**config.mk**
```make
export PLATFORM = asap7
export DESIGN_NAME = tag_multicaster
export DESIGN_NICKNAME = d
export VERILOG_FILES = /design/src/rtl/mcast_pkg.sv /design/src/rtl/mcast_fifo.sv /design/src/rtl/tag_multicaster.sv
export SDC_FILE = /design/constraint.sdc
export NUM_CORES = 1
export LEC_CHECK = 0
export ABC_AREA = 1
export BUFFER_PORTS_ARGS = -buffer_cell BUFx2_ASAP7_75t_R
export CAP_MARGIN = 40
export CORE_MARGIN = 1.5
export CORE_UTILIZATION = 59
export CORNER = BC
export DETAILED_ROUTE_END_ITERATION = 10
export PLACE_DENSITY = 0.95
export SYNTH_ARGS = -nofsm -noshare
export SYNTH_HDL_FRONTEND = slang
export SYNTH_SLANG_ARGS = --single-unit
```
**constraint.sdc**
```tcl
# times in ps, capacitances in fF
create_clock -name clk -period 639 [get_ports clk]
set_clock_uncertainty 20 [all_clocks]
set_input_delay 127.8 -clock clk [delete_from_list [all_inputs] [get_ports clk]]
set_output_delay 127.8 -clock clk [all_outputs]
set_load 2 [all_outputs]
```
**src/rtl/mcast_pkg.sv**
```systemverilog
// ============================================================================
// Module  : mcast_pkg
// Brief   : Shared FSM state type and width helpers for the tag multicaster.
// Revision: 1.0 - initial release
// ============================================================================
`default_nettype none

package mcast_pkg;

    typedef enum logic [1:0] {
        IDLE   = 2'd0,
        STREAM = 2'd1,
        DRAIN  = 2'd2
    } mcast_state_e;

    localparam int c_kernel_w = 8;
    localparam int c_stall_w  = 16;

    // A single-endpoint bus still needs a 1-bit tag.
    function automatic int mcast_id_w(input int num_col);
        return (num_col > 1) ? $clog2(num_col) : 1;
    endfunction

    function automatic int mcast_psum_w(input int data_w);
        return 2 * data_w;
    endfunction

endpackage

`default_nettype wire

```
**src/rtl/mcast_fifo.sv**
```systemverilog
// ============================================================================
// Module  : mcast_fifo
// Brief   : Synchronous FIFO with registered storage and 0-cycle head read.
// Revision: 1.0 - initial release
// ============================================================================
`default_nettype none

module mcast_fifo #(
    parameter int WIDTH = 64,
    parameter int DEPTH = 2
) (
    input  logic             clk,
    input  logic             rst,
    input  logic             flush,
    input  logic             push,
    input  logic             pop,
    input  logic [WIDTH-1:0] wdata,
    output logic [WIDTH-1:0] rdata,
    output logic             full,
    output logic             empty
);

    localparam int             c_aw    = $clog2(DEPTH);
    localparam logic [c_aw:0]  c_depth = (c_aw + 1)'(DEPTH);

    logic [WIDTH-1:0] r_mem [DEPTH];
    logic [c_aw-1:0]  r_wr_ptr;
    logic [c_aw-1:0]  r_rd_ptr;
    logic [c_aw:0]    r_count;
    logic             w_push;
    logic             w_pop;

    assign full   = (r_count == c_depth);
    assign empty  = (r_count == '0);
    assign w_push = push && !full && !flush;
    assign w_pop  = pop && !empty && !flush;
    assign rdata  = r_mem[r_rd_ptr];

    always_ff @(posedge clk) begin
        if (w_push) begin
            r_mem[r_wr_ptr] <= wdata;
        end
    end

    // DEPTH is a power of two, so pointers wrap naturally.
    always_ff @(posedge clk) begin
        if (rst || flush) begin
            r_wr_ptr <= '0;
            r_rd_ptr <= '0;
            r_count  <= '0;
        end else begin
            if (w_push) begin
                r_wr_ptr <= r_wr_ptr + 1'b1;
            end
            if (w_pop) begin
                r_rd_ptr <= r_rd_ptr + 1'b1;
            end
            case ({w_push, w_pop})
                2'b10:   r_count <= r_count + 1'b1;
                2'b01:   r_count <= r_count - 1'b1;
                default: r_count <= r_count;
            endcase
        end
    end

endmodule

`default_nettype wire

```
**src/rtl/tag_multicaster.sv**
```systemverilog
// ============================================================================
// Module  : tag_multicaster
// Brief   : Per-PE multicast endpoint: tag-filtered bus beats into a FIFO
//           toward the PE, PE psums back to the bus, one window per pass.
//           Optional MCAST_STALL_CNT_EN builds a saturating stall counter.
// Revision: 1.0 - initial release
// ============================================================================
`default_nettype none

module tag_multicaster
    import mcast_pkg::*;
#(
    parameter  int DATA_WIDTH = 16,
    parameter  int NUM_COL    = 4,
    parameter  int FIFO_DEPTH = 2,
    localparam int ID_W       = mcast_id_w(NUM_COL),
    localparam int PSUM_W     = mcast_psum_w(DATA_WIDTH)
) (
    input  logic                  clk,
    input  logic                  rst,
    input  logic [ID_W-1:0]       cfg_id,
    input  logic [c_kernel_w-1:0] kernel_size,
    input  logic                  flush,
    input  logic                  bus_valid,
    output logic                  bus_ready,
    input  logic [ID_W-1:0]       bus_tag,
    input  logic [DATA_WIDTH-1:0] bus_ifmap,
    input  logic [DATA_WIDTH-1:0] bus_fltr,
    input  logic [PSUM_W-1:0]     bus_psum,
    output logic                  pe_en,
    output logic                  pe_valid,
    input  logic                  pe_ready,
    output logic [DATA_WIDTH-1:0] pe_ifmap,
    output logic [DATA_WIDTH-1:0] pe_fltr,
    output logic [PSUM_W-1:0]     pe_psum,
    output logic [c_kernel_w-1:0] pe_kernel_size,
    input  logic                  ret_valid,
    output logic                  ret_ready,
    input  logic [PSUM_W-1:0]     ret_psum,
    output logic                  out_valid,
    input  logic                  out_ready,
    output logic [PSUM_W-1:0]     out_psum,
    output logic [ID_W-1:0]       out_tag,
    output logic                  window_done,
    output logic [c_stall_w-1:0]  stall_cnt
);

    localparam int c_beat_w = 4 * DATA_WIDTH;

    mcast_state_e          r_state;
    mcast_state_e          w_state_nxt;
    logic [c_kernel_w-1:0] r_cnt;
    logic [c_kernel_w-1:0] w_cnt_nxt;
    logic [c_kernel_w-1:0] r_kernel;
    logic [c_kernel_w-1:0] w_kernel_nxt;
    logic                  w_done_nxt;
    logic                  r_pe_en;
    logic                  r_window_done;
    logic                  r_out_valid;
    logic [PSUM_W-1:0]     r_out_psum;
    logic                  w_match;
    logic                  w_bus_ready;
    logic                  w_push;
    logic                  w_pop;
    logic                  w_full;
    logic                  w_empty;
    logic                  w_ret_ready;
    logic [c_beat_w-1:0]   w_head;

    // Non-matching beats are always taken (dropped) so endpoints can AND readies.
    assign w_match     = bus_valid && (bus_tag == cfg_id);
    assign w_bus_ready = !w_match || ((r_state != DRAIN) && !w_full);
    assign w_push      = w_match && w_bus_ready;
    assign w_pop       = !w_empty && pe_ready;
    assign w_ret_ready = !r_out_valid || out_ready;

    mcast_fifo #(
        .WIDTH (c_beat_w),
        .DEPTH (FIFO_DEPTH)
    ) u_fifo (
        .clk   (clk),
        .rst   (rst),
        .flush (flush),
        .push  (w_push),
        .pop   (w_pop),
        .wdata ({bus_ifmap, bus_fltr, bus_psum}),
        .rdata (w_head),
        .full  (w_full),
        .empty (w_empty)
    );

    always_comb begin
        w_state_nxt  = r_state;
        w_cnt_nxt    = r_cnt;
        w_kernel_nxt = r_kernel;
        w_done_nxt   = 1'b0;
        case (r_state)
            IDLE: begin
                if (w_push) begin
                    w_kernel_nxt = kernel_size;
                    w_cnt_nxt    = c_kernel_w'(1);
                    w_state_nxt  = (kernel_size == c_kernel_w'(1)) ? DRAIN : STREAM;
                end
            end
            STREAM: begin
                // A zero kernel never closes; only flush leaves STREAM.
                if (w_push) begin
                    w_cnt_nxt = r_cnt + 1'b1;
                    if ((r_kernel != '0) && (w_cnt_nxt == r_kernel)) begin
                        w_state_nxt = DRAIN;
                    end
                end
            end
            DRAIN: begin
                if (w_empty && !r_out_valid) begin
                    w_state_nxt = IDLE;
                    w_done_nxt  = 1'b1;
                end
            end
            default: begin
                w_state_nxt = IDLE;
            end
        endcase
    end

    always_ff @(posedge clk) begin
        if (rst || flush) begin
            r_state       <= IDLE;
            r_cnt         <= '0;
            r_kernel      <= '0;
            r_pe_en       <= 1'b0;
            r_window_done <= 1'b0;
        end else begin
            r_state       <= w_state_nxt;
            r_cnt         <= w_cnt_nxt;
            r_kernel      <= w_kernel_nxt;
            r_pe_en       <= (w_state_nxt != IDLE);
            r_window_done <= w_done_nxt;
        end
    end

    always_ff @(posedge clk) begin
        if (rst || flush) begin
            r_out_valid <= 1'b0;
            r_out_psum  <= '0;
        end else if (ret_valid && w_ret_ready) begin
            r_out_valid <= 1'b1;
            r_out_psum  <= ret_psum;
        end else if (out_ready) begin
            r_out_valid <= 1'b0;
        end
    end

`ifdef MCAST_STALL_CNT_EN
    logic [c_stall_w-1:0] r_stall_cnt;

    always_ff @(posedge clk) begin
        if (rst || flush) begin
            r_stall_cnt <= '0;
        end else if (w_match && !w_bus_ready && (r_stall_cnt != '1)) begin
            r_stall_cnt <= r_stall_cnt + 1'b1;
        end
    end

    assign stall_cnt = r_stall_cnt;
`else
    assign stall_cnt = '0;
`endif

    assign bus_ready      = w_bus_ready;
    assign ret_ready      = w_ret_ready;
    assign pe_valid       = !w_empty;
    assign {pe_ifmap, pe_fltr, pe_psum} = w_head;
    assign pe_en          = r_pe_en;
    assign pe_kernel_size = r_kernel;
    assign out_valid      = r_out_valid;
    assign out_psum       = r_out_psum;
    assign out_tag        = cfg_id;
    assign window_done    = r_window_done;

endmodule

`default_nettype wire
```
; After elaboration in Yosys (flattened, before gate mapping)
; Memory sizes are Yosys's and may differ from the RTL's. A register that Yosys moved wholly into a read port is not among the register bits.
; Cells that the tools add are included.
[totals]
register_bits = 57
mem_bits_rw = 128
inputBits = 115
output_inout_bits = 128
n_memories = 1
[memory_table]
columns = memory, depth, width, read_ports, rd_clocked_by_memory_dff, write_ports, line_no
row1 = u_fifo.r_mem, 2, 64, 1, 1, 1, mcast_fifo.sv:26  ; logic [WIDTH-1:0] r_mem [DEPTH];
[op_classes]
addsub = 5
n_eq_ne = 11
mux = 17
bitwise_logic = 1
reduce_logical = 29
[ops]
columns = cell, count
row1 = two-way mux 8 bit, 2
row2 = one-hot mux 8 bit (2 select lines), 1
row3 = logical AND 1 bit, 11
row4 = two-way mux 2 bit, 5
row5 = adder 8 x 1 -> 8 bit (second input constant), 1
row6 = == test 8 x 1 -> 1 bit (second input constant), 1
row7 = == test 8 bit, 1
row8 = nonzero test 2 bit, 4
row9 = nonzero test 8 bit, 1
row10 = two-way mux 1 bit, 7
row11 = == test 2 bit (second input constant), 3
row12 = one-hot mux 2 bit (3 select lines), 1
row13 = zero test 1 bit, 5
row14 = == test 2 x 1 -> 1 bit (second input constant), 2
row15 = zero test 2 bit, 2
row16 = inequality test 2 x 1 -> 1 bit (second input constant), 2
row17 = one-hot mux 2 bit (2 select lines), 1
row18 = logical OR 1 bit, 3
row19 = AND reduction 3 bit, 1
row20 = adder 1 bit (second input constant), 2
row21 = adder 2 x 1 -> 2 bit (second input constant), 1
row22 = == test 2 bit, 1
row23 = inequality test 2 bit (second input constant), 1
row24 = AND reduction 2 bit, 1
row25 = other kinds (3), 3

; Longest topological paths before layout
; Gate-level depths: netlist of the first run.
[depth]
depth_word = 9
mapped_depth = 12

; Modules after synthesis
; A second synthesis of the first run with hierarchy kept.
[unflattened]
hier_cells = 1013
hier_area_um2 = 127.473
[by_module_without_submodules]
columns = module, instances, cells_per_inst, area_each_um2
row1 = mcast_fifo, 1, 652, 84.214
row2 = tag_multicaster, 1, 361, 43.259

; Worst setup path after synthesis of the first run
; Ideal clock, no wire load.
[synth_path]
path_type = input to output
from = input bus_tag[0]
to = output bus_ready
arrival_time_ps = 187.2
required_ps = 491.2
slack_ps = 304.0
cell_stages = 4
path_buffers = 0
path_cell_list = XNOR2x1 NAND2x1 NOR2x1 NAND2x1
[synth_between]
elab_chain_len = 4
[synth_lines]
columns = item, line_no
row1 = "start, declared", tag_multicaster.sv:26  ; input logic [ID_W-1:0] bus_tag,
row2 = == test 2 bit, tag_multicaster.sv:71  ; assign w_match = bus_valid && (bus_tag == cfg_id);
row3 = logical AND 1 bit, tag_multicaster.sv:71
row4 = zero test 1 bit, tag_multicaster.sv:72  ; assign w_bus_ready = !w_match || ((r_state != DRAIN) && !w_full);
row5 = logical OR 1 bit, tag_multicaster.sv:72
row6 = "end, declared", tag_multicaster.sv:25  ; output logic bus_ready,
; Every way passes these cells.

==> summary.txt, run 1 <==
Commonest cells after routing, fill and taps aside: BUFx2 (228), NOR2x1 (217), AO21x1 (195)
Pwr/cell area: 9510 nW/um^2
Leakage: 0.0887 uW
Worst-path clk slew: 13 ps
GRT Util Overall: 9.48%
Post-CTS Hold Buffers: 0
Critical Path RT: 491 ps
Asr flop ratio synth: 0%
Status: completed
Max Cap Viol: 0
Setup_tns: 0 ps
Vias in the first global route: 8202
DRT antenna net count: 0
CTS Sinks: 186
Yosys Warn Count: 1
Number of fill cells: 1013
Mapped Cells: 1007
Min-delay worst type: reg2reg
Cell variety after synth: 37
DR iter-0 viols: 188
CORE AREA: 209 um^2
Setup-violating endpoint count in the final report: 0
Hold Fails Final Rpt: 0
CTS Buffer Depth: 2
Final min period: 398 ps
Count of buffers from port buffering: 226
Die width: 17.6 um
Critical Path Start Type: flip-flop
Tcrit/Tclk final: 62.3%
WP data arrival: 251 ps
Ports: 243
Max_slew headroom: 42.6%
RD Place Congestion: 0.541
Hpwl dp: 1840 um
# resized after CTS: 0
Starting Density: 60.5%
Via/cell ratio: 6.42
CP max FO: 55
Yosys reg bits: 186
Worst setup EP type: output pin
Setup ws final: 241 ps
CTS tree: built
Syn Area/Cell: 0.125 um^2
Commonest non-fill, non-tap cell in the layout: BUFx2
Pre-CTS setup slack: 229 ps
Critical path cell sequence: BUFx6f, NOR2x1, AO21x1, BUFx2
Setup repair after global routing missed its margin: no
Worst skew pair latency: 63 ps
Post-synthesis cell area: 126 um^2
H-tree levels: 4
CTS Buf Count: 17
Peak per-stage delay on the critical path: 76 ps
First-pass GRT wire length: 3850 um
Via count: 8464
Final layout net count: 1314
Synth Flop Type: DFFHQNx1
Antenna cells: 0
Die H: 17.6 um
Max-slew violation total from the final report: 0
Register area share after synthesis: 43.0%
Total grt overflow: 0
P&R area growth vs syn: 16.9%
Peak supply drop: 3.26 mV
DRC viols: 0
Final WL: 2420 um
Drt pass-1 iters: 4
Root Buffer: BUFx4
Slew @ Worst Pin: 184 ps
Share of layout cells above drive strength 1: 29.7%
Drt wl/cell: 1.83 um
WS Path Type: reg2out
Crit-path slowest cell: DFFHQNx3
Die area: 311 um^2
Row Count: 53
# Post-CTS Setup Buffers: 0
Pin count of the biggest net entering global routing: 81
FMAX: 2510 MHz
==> power breakdown <==
| group | internal (uW) | total, uW | switching [uW] |
|---|---|---|---|
| clock network | 227 | 408 | 181 |
| registers | 581 | 647 | 65.9 |
| logic | 197 | 347 | 150 |
==> worst max-delay path, delay by kind of cell (launching register included) <==
| kind | cells | cell delay [ps] |
|---|---|---|
| simple gates | 1 | 15 |
| compound gates | 1 | 19 |
| buf+inv | 2 | 53 |
| flops | 1 | 76 |
==> cell families after synthesis <==
| logic type | synth area share, % |
|---|---|
| AND/OR/NAND/NOR | 23.4 |
| AO/OA/AOI/OAI | 20.9 |
| buffers and inverters | 11.0 |
| flip-flops | 43.0 |
| XOR/XNOR | 1.71 |
| other | 0.0347 |
==> cell usage after synthesis, drive strengths merged, types with 2 or more instances <==
cell,number,area [um^2]
AO21,195,17.1
DFFHQN,186,54.2
AND3,3,0.262
NAND3,10,1.87
NOR3,2,0.583
NAND2,59,5.45
INV,140,6.28
OA21,20,2.04
AO22,3,0.394
XNOR2,4,0.656
XOR2,9,1.50
OA211,33,3.85
BUF,76,7.57
AND2,12,1.05
OAI21,14,1.63
AOI21,8,0.933
NOR2,222,19.7
AO32,4,0.467
==> path summary, 6_finish.rpt <==
kind / start / endpoint / slack [ps] / depth (start not counted)
hold / removal: u_fifo.r_rd_ptr / flip-flop / 29 / 2
setup / recovery: flip-flop / pe_psum[4] / 241 / 4
hold reg to reg: u_fifo.r_rd_ptr / flip-flop / 29 / 2
setup reg to reg: u_fifo.r_count[0] / u_fifo.r_mem[1][25] / 316 / 8
==> layout make-up <==
| cell class | instances | area (um^2) | share of cell area [%] |
|---|---|---|---|
| Clock buffer | 22 | 4.83 | 3.27 |
| Clock inverter | 10 | 1.92 | 1.30 |
| Inverter | 140 | 6.28 | 4.26 |
| Multi-Input combinational cell | 604 | 58.1 | 39.4 |
| Sequential cell | 186 | 54.3 | 36.8 |
| Tap cell | 106 | 3.09 | 2.10 |
| Tie cell | 16 | 0.700 | 0.474 |
| Timing Repair Buffer | 234 | 18.3 | 12.4 |
==> metrics by stage <==
stage / hold slack [ps] / cell area [um^2] / utilization, % / cells / power, uW
finish: 29.4 / 148 / 70.7 / 1318 / 1400
global route: 30.8 / 148 / 70.7 / 1318 / 1440
floorplan: 27.5 / 127 / - / 1022 / 910
detailed placement: 29.3 / 141 / 67.5 / 1286 / 1010
CTS: 29.8 / 148 / 70.7 / 1318 / 1410
global placement: 29.3 / 140 / 66.9 / 1282 / 1000
==> flip-flops by register name, summed over array words and instances, names as in the netlist, named ones only <==
signal	cells
out_psum	32
out_valid	1
pe_en	1
pe_kernel_size	8
r_cnt	8
r_state	2
u_fifo.r_count	2
u_fifo.r_mem	128
u_fifo.r_rd_ptr	1
u_fifo.r_wr_ptr	1
window_done	1
==> routing by layer <==
layer  vias to the layer above  wire length, um  track usage (%)  share of wire, %
M1                        3519                -                -                 -
M2                        4299              859             19.9                36
M3                         501             1110             18.3                46
M4                         143              312             5.34                13
M5                           2              134             3.17               5.5
M6                           0                0                0                 0
M7                           -                0                0                 0
(Power assumes the default switching activity.)
==> inputs of run 2 (changes only) <==
CORE_UTILIZATION = 49   (was 59)
PLACE_DENSITY = 0.88   (was 0.95)
clock period = 329 ps   (was 639 ps; I/O delays follow)
==> run 2 against run 1 <==
Compared with the run above: the run now ends with negative setup slack unresolved; clock power rose by 120%; final cell count rose by 8.9%; core utilization is 8.4 points lower; die area grew 17%; combinational power increased by 100%; first-iteration DRC count rose by 36%; power increased by 100%; critical path depth shrank 1; flip-flop and latch count stayed put; sequential share of layout area decreased by 2.0 points; largest cell class unchanged.
==> summary.txt, run 2 (synthesis results as in run 1) <==
Footprint of the multi-input gates: 58.3 um^2 (+0.30%)
FMAX: 2740 MHz
Pwr/cell area: 18300 nW/um^2 (+92%)
Max reg flops: 128 (unchanged)
Tcrit/Tclk final: 111%
Number of instances in the placed design: 1300 (+1.1%)
Final layout net count: 1422 (+8.2%)
Pre-CTS setup slack: 39.2 ps (-190 ps)
Via count: 9031 (+6.7%)
DR iter-0 viols: 255 (+36%)
WS Path Type: reg2out
H-tree levels: 4 (unchanged)
Non-filler instance count after layout: 1435 (+8.9%)
Die area: 363 um^2 (+17%)
CTS tree: built
Register Area: 54.3 um^2 (unchanged)
Setup-violating endpoint count in the final report: 29 (+29)
Leakage: 0.0938 uW (+5.7%)
CTS Sinks: 186 (unchanged)
Final min period: 364 ps
Fin Hold WS: 6.98 ps (-22.4 ps)
Root Buffer: BUFx4
Peak supply drop: 7.42 mV (+130%)
Count of buffers from port buffering: 226 (unchanged)
Number of fill cells: 1115 (+10%)
Starting Density: 50.4% (-10 points)
Fin util: 62.3% (-8.4 points)
Row Count: 58 (+9.4%)
Min-delay worst type: in2reg
GRT Util Overall: 8.52% (-0.97 points)
First-pass GRT wire length: 4140 um (+7.6%)
CTS Buf Count: 17 (unchanged)
# Post-CTS Setup Buffers: 0 (unchanged)
Worst-path clk slew: 14 ps (about the same)
Final WL: 2590 um (+7.2%)
Commonest non-fill, non-tap cell in the layout: BUFx2
Die H: 19.0 um (+8.1%)
Total grt overflow: 0 (unchanged)
CORE AREA: 250 um^2 (+20%)
Via/cell ratio: 6.29 (-2.0%)
Hpwl dp: 1830 um (-0.46%)
Setup ws final: -35.3 ps (-276 ps)
Max-slew violation total from the final report: 0 (unchanged)
Critical Path Start Type: flip-flop
WP data arrival: 279 ps (+28 ps)
Status: finished, violations left
Drt pass-1 iters: 4 (unchanged)
DRC viols: 0 (unchanged)
Antenna cells: 0 (unchanged)
Top reg by flops: u_fifo.r_mem
Share of layout cells above drive strength 1: 35.6% (+5.9 points)
DRT antenna net count: 0 (unchanged)
Hold Fails Final Rpt: 0 (unchanged)
Slew @ Worst Pin: 255 ps (+71.5 ps)
Vias in the first global route: 8613 (+5.0%)
Critical Path RT: 243 ps (-248 ps)
Commonest cells after routing, fill and taps aside: BUFx2 (331), NOR2x1 (214), AO21x1 (195)
Max Cap Viol: 0 (unchanged)
Max_slew headroom: 20.3% (-22 points)
Worst skew pair latency: 63 ps (about the same)
Drt wl/cell: 1.80 um (-1.6%)
Failing checks: negative setup slack
Ports: 243 (unchanged)
CTS Buffer Depth: 2 (unchanged)
RD Place Congestion: 0.549 (+1.6%)
Worst setup EP type: output pin
Die width: 19.0 um (+8.1%)
P&R area growth vs syn: 23.6%
CP max FO: 90 (+64%)
Pin count of the biggest net entering global routing: 91 (+12%)
-- run 2: worst paths after layout --
kind / slack [ps] / startpoint / endpoint / cells past startpoint
setup / recovery: -35 / flip-flop / pe_ifmap[4] / 3
hold / removal: 7 / bus_fltr[11] / u_fifo.r_mem[1][43] / 3
setup reg to reg: 56 / u_fifo.r_count[0] / u_fifo.r_mem[0][20] / 8
hold reg to reg: 30 / u_fifo.r_mem[0][2] / u_fifo.r_mem[0][2] / 2
-- run 2: through the flow --
stage          setup TNS, ps  total power (uW)  cell area [um^2]
6_report                -666              2850               156
4_1_cts                    0              2860               156
3_3_place_gp               0              1950               141
3_5_place_dp               0              1960               141
2_1_floorplan              0              1770               127
5_1_grt                 -612              2930               156
-- run 2: what timing repair did --
action	CTS	global route
hold buffers	104	0
endpoints found under the hold margin	167	0
setup endpoints to repair	0	29
gates resized for setup	0	4
-- run 2: worst max-delay path, cell delays in order (launching register included) --
cell	delay (ps)
DFFHQNx3	49
BUFx8	28
AO21x1	43
BUFx2	18
-- run 2: layer usage --
metal  up-vias  global-route usage [%]  routed length, um
M1        3732                       -                  -
M2        4630                    18.3                955
M7           -                       0                  0
M3         532                    16.0               1150
M5           2                    2.49                112
M6           0                       0                  0
M4         135                    5.10                369
-- run 2: report_power, final --
group,internal (uW),switching [uW]
clock,533,357
combinational,401,301
sequential,1130,129
-- run 2: cell type report --
| class | count | share of cell area, % |
|---|---|---|
| clock buffers | 24 | 3.76 |
| repair buffers | 342 | 16.5 |
| clock inverters | 7 | 0.944 |
| tie cells | 16 | 0.449 |
| multi-input cells | 604 | 37.4 |
| inverters | 140 | 4.03 |
| flip-flops and latches | 186 | 34.8 |
| well taps | 116 | 2.17 |
==> inputs of run 3 (changes only) <==
PLACE_DENSITY = 0.86   (was 0.88)
REMOVE_ABC_BUFFERS = 1   (was not set)
==> run 3 against run 2 <==
Compared with the run above: the run now ends clean; register-to-register slack improved by 9.8 ps; final cell count unchanged; design area fell by 1.0%; critical path depth rose by 1; power down 4.7%; count of clock-buffer cells in the layout fell by 3; die area stayed put; global-route usage decreased by 0.34 points; flip-flop and latch count is the same; sequential share of layout area is 0.35 points higher; core utilization decreased by 0.63 points; via count down 2.0%; critical path type unchanged; critical endpoint is now pe_psum[7].
==> summary.txt, run 3 (synthesis results as in run 1) <==
Starting Density: 50.4% (unchanged)
First-pass GRT wire length: 3990 um (-3.7%)
Antenna cells: 0 (unchanged)
Via count: 8853 (-2.0%)
Die width: 19.0 um (unchanged)
GRT Util Overall: 8.17% (-0.34 points)
Fin util: 61.7% (-0.63 points)
DRT antenna net count: 0 (unchanged)
Drt pass-1 iters: 4 (unchanged)
Placed instance area: 140 um^2 (-0.31%)
Worst setup EP type: output pin
M2 WL: 993 um (+4.0%)
CTS Buffer Depth: 2 (unchanged)
Hold Fails Final Rpt: 0 (unchanged)
DRC viols: 0 (unchanged)
Via/cell ratio: 6.17 (-2.0%)
Reg-to-reg endpoint: u_fifo.r_mem[1][19]
Critical Path Start Type: flip-flop
Leakage: 0.0917 uW (-2.2%)
Design Area, Final: 154 um^2 (-1.0%)
M3 WL post-DR: 1130 um (-2.1%)
Worst-path clk slew: 16 ps (about the same)
Final layout net count: 1421 (-0.070%)
Slew @ Worst Pin: 128 ps (-127 ps)
Max reg flops: 128 (unchanged)
Max-slew violation total from the final report: 0 (unchanged)
Setup-violating endpoint count in the final report: 0 (-100%)
M4 routed WL: 340 um (-7.9%)
Commonest cells after routing, fill and taps aside: BUFx2 (331), NOR2x1 (217), AO21x1 (195)
Peak supply drop: 6.11 mV (-18%)
CP max FO: 70 (-22%)
Share of layout cells above drive strength 1: 35.4% (-0.23 points)
Max_slew headroom: 60.0% (+40 points)
Hpwl dp: 1840 um (+0.22%)
Final min period: 305 ps (-59.1 ps)
CORE AREA: 250 um^2 (unchanged)
Status: completed
Worst skew pair latency: 63 ps (about the same)
# Post-CTS Setup Buffers: 0 (unchanged)
Post-CTS Hold Buffers: 78 (-25%)
DR iter-0 viols: 199 (-22%)
WP data arrival: 219 ps (-59 ps)
Pwr/cell area: 17600 nW/um^2 (-3.7%)
Max Cap Viol: 0 (unchanged)
Row Count: 58 (unchanged)
Total grt overflow: 0 (unchanged)
Commonest non-fill, non-tap cell in the layout: BUFx2
CTS Buf Count: 17 (unchanged)
Critical Path RT: 243 ps (about the same)
Pin count of the biggest net entering global routing: 71 (-22%)
CTS tree: built
Tcrit/Tclk final: 92.8% (-18 points)
Ports: 243 (unchanged)
RD Place Congestion: 0.550 (+0.22%)
Setup repair after global routing missed its margin: no
CTS Sinks: 186 (unchanged)
Reg2reg start: u_fifo.r_count[0]
Die area: 363 um^2 (unchanged)
R2R cell count: 8 (unchanged)
Vias in the first global route: 8324 (-3.4%)
CP Capture Point: pe_psum[7]
Die H: 19.0 um (unchanged)
H-tree levels: 4 (unchanged)
# resized after CTS: 0 (unchanged)
Min-delay worst type: in2reg
FMAX: 3280 MHz (+19%)
Count of buffers from port buffering: 226 (unchanged)
P&R area growth vs syn: 22.4%
Final WL: 2560 um (-1.3%)
WS Path Type: reg2out
Drt wl/cell: 1.78 um (-1.3%)
Root Buffer: BUFx4
Top reg by flops: u_fifo.r_mem
Worst R2R Setup Slack: 66 ps (+10 ps)
run 3: changes by cell type in the layout (fill, tap and decap cells not counted), sizes merged:
| cell | before | now |
|---|---|---|
| CKINVDC | 3 | 4 |
| INV | 144 | 147 |
| BUF | 366 | 362 |
run 3: layout make-up:
cell class | instances | area [um^2]
clock buffer | 21 | 4.43
inverter | 140 | 6.28
multi-input combinational | 604 | 58.1
clock inverter | 11 | 1.97
fill | 1208 | 95.9
tap | 116 | 3.38
tie | 16 | 0.700
timing repair buffer | 341 | 25.3
sequential | 186 | 54.3
run 3: worst min path at each step:
stage	from	to	slack, ps	cells past startpoint
final	bus_psum[7]	u_fifo.r_mem[0][7]	7	3
after global routing	bus_psum[31]	u_fifo.r_mem[1][31]	4	3
after CTS	ret_psum[12]	out_psum[12]	0.04	2
after detailed placement	u_fifo.r_rd_ptr	flip-flop	29	2
after global placement	u_fifo.r_rd_ptr	u_fifo.r_rd_ptr	29	2
after floorplan	out_valid	window_done	28	1
run 3: through the flow:
| step | TNS (ps) | worst slack (ps) | power (uW) | instances | hold WS [ps] |
|---|---|---|---|---|---|
| 2_1_floorplan | -12778 | -146 | 1760 | 946 | 27.5 |
| 3_3_place_gp | 0 | 46.4 | 1950 | 1299 | 29.3 |
| 3_5_place_dp | 0 | 44.0 | 1960 | 1299 | 29.3 |
| 4_1_cts | 0 | 26.5 | 2720 | 1409 | 0.0374 |
| 5_1_grt | 0 | 15.1 | 2790 | 1435 | 4.11 |
| 6_report | 0 | 23.7 | 2720 | 1435 | 7.04 |
run 3: critical path, cell delays in order (launching register included):
cell	delay (ps)
DFFHQNx3	50
BUFx6f	34
NOR2x1	15
AO21x1	20
BUFx2	17
run 3: routing by layer:
layer | vias to the layer above | global-route usage [%] | part of all wire, %
M7 | - | 0 | 0
M6 | 0 | 0 | 0
M5 | 0 | 2.21 | 3.7
M4 | 124 | 4.62 | 13
M3 | 522 | 15.1 | 44
M2 | 4474 | 18.4 | 39
M1 | 3733 | - | -
run 3: power breakdown:
part           internal, uW  switching, uW  total (uW)
combinational           399            300         699
sequential             1130            127        1260
clock                   405            357         762
total                  1930            784        2720
